===== config.mk =====
export PLATFORM = asap7
export DESIGN_NAME = alu_entry_sequencer_flat
export DESIGN_NICKNAME = d
export VERILOG_FILES = /design/src/rtl/alu_seq_pkg.sv /design/src/rtl/alu_entry_sequencer_if.sv /design/src/rtl/alu_entry_sequencer_key_debounce.sv /design/src/rtl/alu_entry_sequencer.sv /design/src/flat_wrapper.sv
export SDC_FILE = /design/constraint.sdc
export NUM_CORES = 1
export LEC_CHECK = 0
export BUFFER_PORTS_ARGS = -buffer_cell BUFx4_ASAP7_75t_R
export CORE_MARGIN = 1
export CORE_UTILIZATION = 54
export CORNER = BC
export CTS_BUF_LIST = BUFx8_ASAP7_75t_R
export CTS_CLUSTER_DIAMETER = 25
export DETAILED_ROUTE_END_ITERATION = 12
export GPL_ROUTABILITY_DRIVEN = 0
export PLACE_DENSITY = 0.73
export RECOVER_POWER = 50
export SYNTH_ARGS = -nofsm -noshare
export SYNTH_HDL_FRONTEND = slang
export SYNTH_SLANG_ARGS = --single-unit

===== constraint.sdc =====
# times in ps, capacitances in fF
create_clock -name CLOCK_50 -period 590 [get_ports CLOCK_50]
set_input_delay 118 -clock CLOCK_50 [delete_from_list [all_inputs] [get_ports CLOCK_50]]
set_output_delay 118 -clock CLOCK_50 [all_outputs]
set_load 0.5 [all_outputs]

===== src/rtl/alu_seq_pkg.sv =====
// Shared definitions for the ALU entry sequencer and its neighbours.
// Holds the FSM state encoding, the stage encodings presented on the
// display, default widths, and the ALU operation codes, so the ALU and
// the sequencer agree on what each op value means.
package alu_seq_pkg;

    // Default widths
    localparam int DATA_W_DEF = 4;
    localparam int OP_W_DEF   = 2;
    localparam int RES_W_DEF  = 8;

    // ALU operation codes (op select values understood by the ALU)
    localparam logic [1:0] OP_ADD = 2'd0;
    localparam logic [1:0] OP_SUB = 2'd1;
    localparam logic [1:0] OP_AND = 2'd2;
    localparam logic [1:0] OP_OR  = 2'd3;

    // Field-under-edit encodings shown on the stage output
    localparam logic [1:0] STAGE_A   = 2'b00;
    localparam logic [1:0] STAGE_B   = 2'b01;
    localparam logic [1:0] STAGE_OP  = 2'b10;
    localparam logic [1:0] STAGE_RUN = 2'b11;

    // Sequencer FSM states
    typedef enum logic [2:0] {
        S_A    = 3'd0,
        S_B    = 3'd1,
        S_OP   = 3'd2,
        S_EXEC = 3'd3,
        S_SHOW = 3'd4
    } state_t;

    // Map an FSM state to the stage code; EXEC and SHOW share one code.
    function automatic logic [1:0] stage_of(input state_t s);
        logic [1:0] st;
        case (s)
            S_A:     st = STAGE_A;
            S_B:     st = STAGE_B;
            S_OP:    st = STAGE_OP;
            default: st = STAGE_RUN;
        endcase
        return st;
    endfunction

endpackage


===== src/rtl/alu_entry_sequencer_if.sv =====
// Bus between the entry sequencer and the ALU/display side.
//   alu_result   : combinational ALU output for the current a/b/op
//   a, b, op     : operands and operation select presented to the ALU
//   result       : latched ALU result
//   result_valid : result holds a value for the current entry
//   stage        : field under edit (00=A, 01=B, 10=OP, 11=EXEC/SHOW)
// master = sequencer side, slave = ALU/display side.
interface alu_entry_sequencer_if
    import alu_seq_pkg::*;
#(
    parameter int DATA_W = DATA_W_DEF,
    parameter int OP_W   = OP_W_DEF,
    parameter int RES_W  = RES_W_DEF
) ();
    logic [DATA_W-1:0] a;
    logic [DATA_W-1:0] b;
    logic [OP_W-1:0]   op;
    logic [RES_W-1:0]  alu_result;
    logic [RES_W-1:0]  result;
    logic              result_valid;
    logic [1:0]        stage;

    modport master (
        input  alu_result,
        output a, b, op, result, result_valid, stage
    );

    modport slave (
        output alu_result,
        input  a, b, op, result, result_valid, stage
    );
endinterface


===== src/rtl/alu_entry_sequencer_key_debounce.sv =====
// key_debounce: two-flop synchronizer, debounce counter and press pulse
// for one active-low push-button.
//   clk    : system clock
//   rst_n  : asynchronous active-low reset
//   key_n  : raw key, 0 = pressed
//   press  : one-cycle pulse in the cycle after the debounced state
//            falls from released to pressed; release gives no pulse
module key_debounce #(
    parameter int DEBOUNCE_CYCLES = 500000
) (
    input  logic clk,
    input  logic rst_n,
    input  logic key_n,
    output logic press
);
    localparam int CNT_W = $clog2(DEBOUNCE_CYCLES + 1);
    localparam logic [CNT_W-1:0] CNT_MAX = CNT_W'(DEBOUNCE_CYCLES);

    logic             sync1_reg;
    logic             sync2_reg;
    logic             stable_reg;
    logic             press_reg;
    logic [CNT_W-1:0] cnt_reg;

    // Synchronizer and stable state reset to "released" so a key held
    // through reset is reported as a press once it has been debounced.
    always_ff @(posedge clk or negedge rst_n) begin
        if (!rst_n) begin
            sync1_reg  <= 1'b1;
            sync2_reg  <= 1'b1;
            stable_reg <= 1'b1;
            press_reg  <= 1'b0;
            cnt_reg    <= '0;
        end else begin
            sync1_reg <= key_n;
            sync2_reg <= sync1_reg;
            press_reg <= 1'b0;
            if (sync2_reg == stable_reg) begin
                cnt_reg <= '0;
            end else if (cnt_reg == CNT_MAX) begin
                // Accept the new level; the pulse register is set in the
                // same edge so it is high in the cycle after stable falls.
                stable_reg <= sync2_reg;
                cnt_reg    <= '0;
                press_reg  <= stable_reg & ~sync2_reg;
            end else begin
                cnt_reg <= cnt_reg + 1'b1;
            end
        end
    end

    assign press = press_reg;

endmodule


===== src/rtl/alu_entry_sequencer.sv =====
// alu_entry_sequencer: single-clock controller that lets the user enter
// operand a, operand b and the op select with two keys, then holds the
// operands for a settle period and latches the ALU result for display.
//   CLOCK_50 : system clock, rising edge
//   RESET_N  : asynchronous active-low reset
//   KEY[0]   : increment the field under edit (active-low)
//   KEY[1]   : advance to the next field (active-low)
//   bus      : ALU/display bus (alu_result in; a, b, op, result,
//              result_valid, stage out)
module alu_entry_sequencer
    import alu_seq_pkg::*;
#(
    parameter int DATA_W          = DATA_W_DEF,
    parameter int OP_W            = OP_W_DEF,
    parameter int RES_W           = RES_W_DEF,
    parameter int DEBOUNCE_CYCLES = 500000,
    parameter int EXEC_CYCLES     = 1
) (
    input  logic                  CLOCK_50,
    input  logic                  RESET_N,
    input  logic [1:0]            KEY,
    alu_entry_sequencer_if.master bus
);
    localparam int SETTLE_W = $clog2(EXEC_CYCLES + 1);

    logic [1:0] press;
    logic       inc;
    logic       nxt;

    generate
        for (genvar gi = 0; gi < 2; gi++) begin : g_key
            key_debounce #(
                .DEBOUNCE_CYCLES(DEBOUNCE_CYCLES)
            ) u_key_debounce (
                .clk   (CLOCK_50),
                .rst_n (RESET_N),
                .key_n (KEY[gi]),
                .press (press[gi])
            );
        end
    endgenerate

    assign inc = press[0];
    assign nxt = press[1];

    state_t              state_reg,  state_next;
    logic [DATA_W-1:0]   a_reg,      a_next;
    logic [DATA_W-1:0]   b_reg,      b_next;
    logic [OP_W-1:0]     op_reg,     op_next;
    logic [RES_W-1:0]    result_reg, result_next;
    logic                valid_reg,  valid_next;
    logic [1:0]          stage_reg,  stage_next;
    logic [SETTLE_W-1:0] settle_reg, settle_next;

    always_comb begin
        state_next  = state_reg;
        a_next      = a_reg;
        b_next      = b_reg;
        op_next     = op_reg;
        result_next = result_reg;
        valid_next  = valid_reg;
        settle_next = settle_reg;
        // next has priority over inc when both pulse together
        case (state_reg)
            S_A: begin
                if (nxt)      state_next = S_B;
                else if (inc) a_next     = a_reg + 1'b1;
            end
            S_B: begin
                if (nxt)      state_next = S_OP;
                else if (inc) b_next     = b_reg + 1'b1;
            end
            S_OP: begin
                if (nxt) begin
                    state_next  = S_EXEC;
                    settle_next = SETTLE_W'(EXEC_CYCLES);
                end else if (inc) begin
                    op_next = op_reg + 1'b1;
                end
            end
            S_EXEC: begin
                // Operands are frozen; latch on the cycle the count hits 0.
                if (settle_reg <= SETTLE_W'(1)) begin
                    settle_next = '0;
                    result_next = bus.alu_result;
                    valid_next  = 1'b1;
                    state_next  = S_SHOW;
                end else begin
                    settle_next = settle_reg - 1'b1;
                end
            end
            S_SHOW: begin
                if (nxt) begin
                    state_next = S_A;
                    valid_next = 1'b0;
                end
            end
            default: state_next = S_A;
        endcase
        stage_next = stage_of(state_next);
    end

    always_ff @(posedge CLOCK_50 or negedge RESET_N) begin
        if (!RESET_N) begin
            state_reg  <= S_A;
            a_reg      <= '0;
            b_reg      <= '0;
            op_reg     <= '0;
            result_reg <= '0;
            valid_reg  <= 1'b0;
            stage_reg  <= STAGE_A;
            settle_reg <= '0;
        end else begin
            state_reg  <= state_next;
            a_reg      <= a_next;
            b_reg      <= b_next;
            op_reg     <= op_next;
            result_reg <= result_next;
            valid_reg  <= valid_next;
            stage_reg  <= stage_next;
            settle_reg <= settle_next;
        end
    end

    assign bus.a            = a_reg;
    assign bus.b            = b_reg;
    assign bus.op           = op_reg;
    assign bus.result       = result_reg;
    assign bus.result_valid = valid_reg;
    assign bus.stage        = stage_reg;

endmodule


===== src/flat_wrapper.sv =====
// flat-port wrapper written by rule: the top's interface ports become plain ports
module alu_entry_sequencer_flat import alu_seq_pkg::*;
#(
    parameter int DATA_W          = DATA_W_DEF,
    parameter int OP_W            = OP_W_DEF,
    parameter int RES_W           = RES_W_DEF,
    parameter int DEBOUNCE_CYCLES = 500000,
    parameter int EXEC_CYCLES     = 1
)
  (CLOCK_50, RESET_N, KEY, bus_alu_result, bus_a, bus_b, bus_op, bus_result, bus_result_valid, bus_stage);
  alu_entry_sequencer_if #(.DATA_W(DATA_W), .OP_W(OP_W), .RES_W(RES_W)) bus_i ();
  input  logic CLOCK_50;
  input  logic RESET_N;
  input  logic [1:0] KEY;
  input wire logic [$bits(bus_i.alu_result)-1:0] bus_alu_result;
  output wire logic [$bits(bus_i.a)-1:0] bus_a;
  output wire logic [$bits(bus_i.b)-1:0] bus_b;
  output wire logic [$bits(bus_i.op)-1:0] bus_op;
  output wire logic [$bits(bus_i.result)-1:0] bus_result;
  output wire logic [$bits(bus_i.result_valid)-1:0] bus_result_valid;
  output wire logic [$bits(bus_i.stage)-1:0] bus_stage;
  assign bus_i.alu_result = bus_alu_result;
  assign bus_a = bus_i.a;
  assign bus_b = bus_i.b;
  assign bus_op = bus_i.op;
  assign bus_result = bus_i.result;
  assign bus_result_valid = bus_i.result_valid;
  assign bus_stage = bus_i.stage;
  alu_entry_sequencer #(.DATA_W(DATA_W), .OP_W(OP_W), .RES_W(RES_W), .DEBOUNCE_CYCLES(DEBOUNCE_CYCLES), .EXEC_CYCLES(EXEC_CYCLES)) u_core (.CLOCK_50(CLOCK_50), .RESET_N(RESET_N), .KEY(KEY), .bus(bus_i));
endmodule

==> results.json, run 1 <==
{
  "nFillCells": 486,
  "async_flop_share_pct": 100,
  "startpoint_type": "flop",
  "setup_violations": 0,
  "cp_max_fo": 4,
  "start_util_pct": 55.1,
  "netlist_area_um2": 49.5,
  "layout-drive-gt1-share_pct": 25.6,
  "cts-root-buf": "BUFx8",
  "postRouteAntennaNets": 0,
  "io_pins": 33,
  "place.port_buffers": 32,
  "yosysWarnings": 1,
  "numCtsBuffers": 9,
  "clock_skew_ps": 2.99,
  "yosysSeqAreaShare_pct": 53.6,
  "critical_path_class": "flop to output pin",
  "max_freq_mhz": 4160,
  "cts_max_level": 3,
  "die_x_um": 11.6,
  "coreArea_um2": 89.8,
  "cp.required_ps": 472,
  "vias": 3079,
  "placementRows": 35,
  "synth_flop_cell": "DFFASRHQNx1",
  "worstPathArrival_ps": 122,
  "grt-ovfl-total": 0,
  "cts-hold-fix-buffers": 0,
  "period_minus_slack_ps": 240,
  "areaGrowthSynthToFinish_pct": 20.1,
  "crit_chain": "INVx1 -> BUFx4",
  "tightest_slew_ps": 246,
  "viasPerCell": 6.22,
  "fin_crit_sh_pct": 40.8,
  "tns_ps": 0,
  "drcViolationCount": 0,
  "clkTransAtPathRegs_ps": 13,
  "drtIter0Drc": 195,
  "hpwlAfterDp_um": 512,
  "worstSetupEndpointType": "output pin",
  "cts_tree": "built",
  "status": "completed",
  "drv_cap": 0,
  "syn_area_per_cell_um2": 0.157,
  "clock_path_buffers": 2,
  "multi_input_area_um2": 20.5,
  "track_usage_pct": 7.14,
  "clkSinkCount": 70,
  "max_stage_delay_ps": 49,
  "slew_headroom_pct": 23.1,
  "hp-class": "flop to flop",
  "cp_slowest_cell": "DFFASRHQNx1",
  "grt_pass1_vias": 2978,
  "fp.dieArea_um2": 134,
  "worst_ir_drop_vdd_v": 0.00216,
  "detail_route.wl_per_cell_um": 1.46,
  "fin_nets": 432,
  "cts.repair.resized": 0,
  "finalHoldViolations": 0,
  "grt_max_degree": 71,
  "largest_reg_flops": 38,
  "num_antenna_cells": 0,
  "final_cell_mix": "DFFASRHQNx1 (70), TIEHIx1 (70), INVx1 (41), BUFx4 (31), AND3x1 (24)",
  "cts_setup_buffers": 0,
  "p_leak_nw": 27.5,
  "finalMaxSlewViolations": 0,
  "ys_ff_latch": 70,
  "firstDrtPassIters": 3,
  "finalWirelength_um": 721,
  "rsz0062_at_grt": "false",
  "finalPower_mw": 0.279,
  "clock_latency_ps": 40,
  "ys_types": 25,
  "synthCells": 315,
  "die_y_um": 11.6,
  "grt_pass1_wl_um": 1290,
  "regArea_um2": 26.5,
  "p_per_area_nw_per_um2": 4690
}
power by group:
group	switching, mW	total (mW)	internal (mW)
logic	0.0108	0.0168	0.00596
clock network	0.0732	0.156	0.0831
registers	0.00275	0.106	0.103
total	0.0867	0.279	0.192
stage by stage:
step	cell area (um2)	instances	hold slack (ps)	utilization [%]	setup WS [ps]
4_1_cts	59.5	495	31.7	66.2	349
3_3_place_gp	57.2	479	31.5	63.7	376
5_1_grt	59.5	495	31.9	66.2	345
3_5_place_dp	57.2	479	31.4	63.7	373
6_report	59.5	495	31.9	66.2	350
2_1_floorplan	52.5	384	30.8	-	387
critical path: cells and delay by family, from the launching register on:
family	cells	cell delay, ps
flops	1	49
buf+inv	2	34
cells by family after synthesis:
logic type | after synthesis | synth area share (%)
DFF | 70 | 53.6
other | 1 | 0.0883
buffers and inverters | 48 | 4.95
xor gates and xnor gates | 18 | 5.83
AOI/OAI and AO/OA | 49 | 11.3
and+or+nand+nor | 129 | 24.3
path summary, 6_finish.rpt:
path | start | end | slack, ps | cells after the start
worst min-delay path | u_core.g_key[1].u_key_debounce.sync1_reg | u_core.g_key[1].u_key_debounce.sync2_reg | 32 | 1
worst max-delay path | u_core.bus.a[0] | bus_a[0] | 350 | 2
worst min register to register | u_core.g_key[1].u_key_debounce.sync1_reg | u_core.g_key[1].u_key_debounce.sync2_reg | 32 | 1
max in group asynchronous | RESET_N | u_core.g_key[1].u_key_debounce.stable_reg | 372 | 1
worst max register to register | u_core.g_key[0].u_key_debounce.cnt_reg[0] | u_core.g_key[0].u_key_debounce.cnt_reg[11] | 370 | 4
min in group asynchronous | RESET_N | u_core.bus.result[5] | 118 | 1
routing by layer:
metal / wire, um / vias up / part of all wire (%) / track usage (%)
M1: - / 1208 / - / -
M5: 13 / 0 / 1.8 / 1.97
M7: 0 / - / 0 / 0
M6: 0 / 0 / 0 / 0
M4: 50 / 18 / 6.9 / 1.81
M3: 356 / 132 / 49 / 14.0
M2: 301 / 1721 / 42 / 17.4
synth_stat cells (5+ instances only):
library cell | n | area share (%)
AND2x2 | 13 | 2.3
AND3x1 | 24 | 4.2
AO21x1 | 13 | 2.3
BUFx2 | 5 | 0.74
DFFASRHQNx1 | 70 | 54
INVx1 | 41 | 3.6
NAND2x1 | 19 | 3.4
NOR2x1 | 11 | 1.9
OA211x2 | 9 | 2.1
OA21x2 | 5 | 1.0
OAI21x1 | 15 | 3.5
OR2x2 | 13 | 2.3
OR3x1 | 20 | 3.5
OR4x1 | 13 | 2.7
OR5x1 | 7 | 1.6
XNOR2x2 | 12 | 3.9
XOR2x2 | 6 | 1.9
area by class of cell:
| cell class | instances | area share [%] |
|---|---|---|
| multi-input combinational | 196 | 34.5 |
| clock buffer | 10 | 2.94 |
| inverter | 41 | 3.02 |
| tap | 70 | 3.43 |
| timing repair buffer | 32 | 5.44 |
| clock inverter | 6 | 0.932 |
| sequential | 70 | 44.6 |
| tie | 70 | 5.15 |
(Power assumes the default switching activity.)
==> run 2: changes to the inputs <==
==> constraint.sdc (replaced) <==
# times in ps, capacitances in fF
create_clock -name CLOCK_50 -period 230 [get_ports CLOCK_50]
set_input_delay 46 -clock CLOCK_50 [delete_from_list [all_inputs] [get_ports CLOCK_50]]
set_output_delay 46 -clock CLOCK_50 [all_outputs]
set_load 0.5 [all_outputs]
==> run 2 against run 1 <==
  * Power increased to 2.6 times the previous value
  * Critical path depth rose by 2
  * Global-route usage increased by 0.20 points
  * Die area stayed put
  * Register-to-register slack worse by 340 ps
  * Cell count up 1.2%
  * Routed wire length is 4.6% higher
  * Via count increased by 2.7%
  * Clock power increased to 2.6 times the previous value
  * Non-clock buffer count rose by 6
  * Clock-buffer cell count increased by 1
  * Critical path type is now flop to flop
==> results.json, run 2 (synthesis results as in run 1) <==
{
  "status": "completed",
  "rsz0062_at_grt": "false",
  "dpl.cell_count": 485,
  "nFillCells": 499,
  "die_x_um": 11.6,
  "max_freq_mhz": 4960,
  "grt_pass1_vias": 3017,
  "num_antenna_cells": 0,
  "areaGrowthSynthToFinish_pct": 21.1,
  "tns_ps": 0,
  "largest_reg_flops": 38,
  "clock_path_buffers": 2,
  "drv_cap": 0,
  "fin_ws_ps": 28.5,
  "track_usage_pct": 7.34,
  "dr_wl_m3_um": 361,
  "start_util_pct": 55.1,
  "routed-wl-m4_um": 51,
  "grt_pass1_wl_um": 1320,
  "grt-ovfl-total": 0,
  "vias": 3161,
  "fin_crit_sh_pct": 87.6,
  "p_per_area_nw_per_um2": 12000,
  "detail_route.wl_per_cell_um": 1.50,
  "cp_max_fo": 11,
  "finalMaxSlewViolations": 0,
  "finalWirelength_um": 754,
  "placementRows": 35,
  "slew_headroom_pct": 49.8,
  "cts_max_level": 3,
  "clock_latency_ps": 41,
  "place.port_buffers": 32,
  "worstPathArrival_ps": 228,
  "hpwlAfterDp_um": 533,
  "cts_tree": "built",
  "firstDrtPassIters": 4,
  "period_minus_slack_ps": 202,
  "die_y_um": 11.6,
  "pre_cts_slack_ps": 32.8,
  "clkSinkCount": 70,
  "cp.required_ps": 256,
  "hp-start": "KEY[1]",
  "drcViolationCount": 0,
  "numCtsBuffers": 9,
  "cts-hold-fix-buffers": 0,
  "clkTransAtPathRegs_ps": 13,
  "worst_ir_drop_vdd_v": 0.00544,
  "coreArea_um2": 89.8,
  "clock_skew_ps": 3.03,
  "cts_setup_buffers": 0,
  "startpoint_type": "flop",
  "postRouteAntennaNets": 0,
  "finalPower_mw": 0.722,
  "regToRegStartpoint": "u_core.g_key[0].u_key_debounce.cnt_reg[2]",
  "final_cell_mix": "DFFASRHQNx1 (70), TIEHIx1 (70), INVx1 (42), BUFx4 (31), AND3x1 (24)",
  "multi_input_area_um2": 20.5,
  "regArea_um2": 26.5,
  "setup_violations": 0,
  "viasPerCell": 6.31,
  "critical_path_class": "flop to flop",
  "m2_length_um": 317,
  "finalHoldViolations": 0,
  "startpoint": "u_core.g_key[0].u_key_debounce.cnt_reg[2]",
  "fin_nets": 438,
  "hp-class": "input pin to flop",
  "layout-drive-gt1-share_pct": 26.5,
  "fp.dieArea_um2": 134,
  "cts-root-buf": "BUFx8",
  "io_pins": 33,
  "final_cells": 501,
  "tightest_slew_ps": 161,
  "p_leak_nw": 28.1,
  "cts.repair.resized": 0,
  "grt_max_degree": 46,
  "worstSetupEndpointType": "flop",
  "drtIter0Drc": 65
}
[run 2: cell count changes in the layout (fill, tap and decap cells not counted), sizes merged]
cell,previous run,this run
BUF,42,49
INV,47,46
[run 2: area by class of cell]
class / count / area share, %
clock buffers: 11 / 3.21
clock inverters: 5 / 0.656
inverters: 41 / 2.99
multi-input cells: 196 / 34.2
flip-flops and latches: 70 / 44.2
well taps: 70 / 3.40
tie cells: 70 / 5.10
repair buffers: 38 / 6.25
[run 2: report_power, final]
part | switching, mW | internal [mW] | total [mW]
combinational | 0.0301 | 0.0171 | 0.0472
sequential | 0.00546 | 0.264 | 0.270
clock | 0.178 | 0.227 | 0.405
[run 2: path summary, 6_finish.rpt]
kind / end / slack, ps / cells past startpoint
max in group asynchronous: u_core.state_reg[2] / 100 / 2
worst max register to register: u_core.g_key[0].u_key_debounce.cnt_reg[15] / 28 / 4
min in group asynchronous: u_core.bus.result[5] / 30 / 1
worst max-delay path: u_core.g_key[0].u_key_debounce.cnt_reg[15] / 28 / 4
worst min register to register: u_core.g_key[1].u_key_debounce.sync2_reg / 31 / 1
worst min-delay path: u_core.g_key[1].u_key_debounce.sync1_reg / 10 / 1
[run 2: per-layer routing]
layer	vias up	GRT usage, %	share of wire (%)
M1	1220	-	-
M2	1769	18.2	42
M3	146	13.6	48
M4	26	1.72	6.8
M5	0	2.89	3.2
M6	0	0	0
M7	-	0	0
[run 2: through the flow]
stage | instance area [um2] | util [%] | hold slack (ps)
global placement | 57.8 | 64.3 | 31.0
CTS | 60.1 | 66.9 | 9.29
floorplan | 52.5 | - | 20.2
finish | 60.0 | 66.8 | 9.85
detailed placement | 57.8 | 64.3 | 31.4
global route | 60.0 | 66.8 | 7.83
[run 2: critical path, cell delays in order, from the launching register on]
cell and delay (ps):
DFFASRHQNx1 53, OR5x1 45, OR3x1 49, OAI21x1 17, OA211x2 22
==> run 3: changes to the inputs <==
--- a/config.mk
+++ b/config.mk
@@ -6,14 +6,16 @@
 export NUM_CORES = 1
 export LEC_CHECK = 0
 export BUFFER_PORTS_ARGS = -buffer_cell BUFx4_ASAP7_75t_R
+export CELL_PAD_IN_SITES_DETAIL_PLACEMENT = 1
+export CELL_PAD_IN_SITES_GLOBAL_PLACEMENT = 2
 export CORE_MARGIN = 1
-export CORE_UTILIZATION = 54
+export CORE_UTILIZATION = 43
 export CORNER = BC
 export CTS_BUF_LIST = BUFx8_ASAP7_75t_R
 export CTS_CLUSTER_DIAMETER = 25
 export DETAILED_ROUTE_END_ITERATION = 12
 export GPL_ROUTABILITY_DRIVEN = 0
-export PLACE_DENSITY = 0.73
+export PLACE_DENSITY = 0.81
 export RECOVER_POWER = 50
 export SYNTH_ARGS = -nofsm -noshare
 export SYNTH_HDL_FRONTEND = slang
==> run 3 against run 2 <==
  * Clock power decreased by 3%
  * Cell area increased by 0.17%
  * Flip-flop and latch count unchanged
  * Via count decreased by 2.4%
  * Power decreased by 1.5%
  * Setup slack improved by 1.8 ps
==> results.json, run 3 (synthesis results as in run 1) <==
{
  "grt_pass1_wl_um": 1460,
  "start_util_pct": 44.0,
  "cp_slowest_cell": "DFFASRHQNx1",
  "finalPower_mw": 0.711,
  "numCtsBuffers": 9,
  "io_pins": 33,
  "finalHoldViolations": 0,
  "m2_length_um": 368,
  "nFillCells": 739,
  "cp_max_fo": 11,
  "routed-wl-m4_um": 46,
  "status": "completed",
  "largest_reg_flops": 38,
  "clock_skew_ps": 2.30,
  "crit_chain": "OR5x1 -> OR3x1 -> OAI21x1 -> OA211x2",
  "setup_violations": 0,
  "die_y_um": 12.7,
  "tns_ps": 0,
  "finalWirelength_um": 836,
  "detail_route.wl_per_cell_um": 1.65,
  "finalMaxSlewViolations": 0,
  "hp-class": "input pin to flop",
  "fp.dieArea_um2": 162,
  "slew_headroom_pct": 34.8,
  "placementRows": 39,
  "cts_max_level": 3,
  "grt_max_degree": 59,
  "track_usage_pct": 6.87,
  "drtIter0Drc": 118,
  "clkSinkCount": 70,
  "cts_tree": "built",
  "postRouteAntennaNets": 0,
  "worst_ir_drop_vdd_v": 0.00463,
  "holdWs_ps": 9.56,
  "p_per_area_nw_per_um2": 11800,
  "areaGrowthSynthToFinish_pct": 21.3,
  "cts.repair.resized": 0,
  "place.port_buffers": 32,
  "firstDrtPassIters": 3,
  "grt-ovfl-total": 0,
  "drcViolationCount": 0,
  "p_leak_nw": 28.0,
  "multi_input_area_um2": 20.5,
  "cts-hold-fix-buffers": 0,
  "coreArea_um2": 113,
  "worstPathArrival_ps": 227,
  "final_cell_mix": "DFFASRHQNx1 (70), TIEHIx1 (70), INVx1 (42), BUFx4 (31), AND3x1 (24)",
  "cts-root-buf": "BUFx8",
  "dr_wl_m3_um": 402,
  "critical_path_class": "flop to flop",
  "rsz0062_at_grt": "false",
  "drv_cap": 0,
  "grt_pass1_vias": 3081,
  "cts_setup_buffers": 0,
  "max_freq_mhz": 5010,
  "clock_path_buffers": 2,
  "startpoint_type": "flop",
  "num_antenna_cells": 0,
  "fin_crit_sh_pct": 86.9,
  "die_x_um": 12.7,
  "cp.required_ps": 257,
  "tightest_slew_ps": 209,
  "worstSetupEndpointType": "flop",
  "fin_nets": 438,
  "max_stage_delay_ps": 52,
  "regArea_um2": 26.5,
  "clock_latency_ps": 40,
  "vias": 3086,
  "viasPerCell": 6.09,
  "layout-drive-gt1-share_pct": 26.1,
  "hpwlAfterDp_um": 602,
  "clkTransAtPathRegs_ps": 11,
  "period_minus_slack_ps": 200
}
[run 3: changes by cell type in the layout (fill, tap and decap cells not counted)]
cell | before | now
INVx3 | 2 | 0
INVx5 | 2 | 0
BUFx2 | 2 | 3
BUFx3 | 5 | 4
BUFx8 | 11 | 12
INVx2 | 0 | 1
[run 3: worst max-delay path, delay by kind of cell (launching register included)]
family | cells | cell delay, ps
and+or+nand+nor | 2 | 94
AOI/OAI and AO/OA | 2 | 39
DFF | 1 | 52
[run 3: stage by stage]
step | utilization (%) | area (um2) | setup slack, ps | std cells
finish | 53.4 | 60.1 | 30.2 | 507
global route | 53.4 | 60.1 | 24.9 | 507
CTS | 53.4 | 60.1 | 30.6 | 507
detailed placement | 51.5 | 57.9 | 31.4 | 493
global placement | 51.5 | 57.9 | 36.2 | 493
floorplan | - | 52.5 | 27.4 | 384
[run 3: final timing paths]
check | start | endpoint | slack [ps] | cells past startpoint
min | KEY[0] | u_core.g_key[0].u_key_debounce.sync1_reg | 10 | 1
min reg2reg | u_core.g_key[1].u_key_debounce.sync1_reg | u_core.g_key[1].u_key_debounce.sync2_reg | 32 | 1
max reg2reg | u_core.g_key[0].u_key_debounce.cnt_reg[2] | u_core.g_key[0].u_key_debounce.cnt_reg[13] | 30 | 4
min in group asynchronous | RESET_N | u_core.bus.result[6] | 40 | 1
max | u_core.g_key[0].u_key_debounce.cnt_reg[2] | u_core.g_key[0].u_key_debounce.cnt_reg[13] | 30 | 4
max in group asynchronous | RESET_N | u_core.g_key[1].u_key_debounce.sync1_reg | 100 | 1
[run 3: final cells by class]
class	count	area share, %
multi-input cells	196	34.1
clock buffers	12	3.49
repair buffers	38	6.21
well taps	78	3.79
clock inverters	2	0.170
flip-flops and latches	70	44.2
tie cells	70	5.10
inverters	41	2.98
[run 3: layer usage]
metal,global-route usage (%),part of all wire (%)
M3,13.0,48
M6,0,0
M7,0,0
M2,16.4,44
M5,1.87,2.2
M4,2.66,5.5
[run 3: report_power, final]
part | leakage, nW | switching [mW] | internal [mW]
combinational | 19.1 | 0.0302 | 0.0169
sequential | 7.07 | 0.00551 | 0.265
clock | 1.88 | 0.157 | 0.237
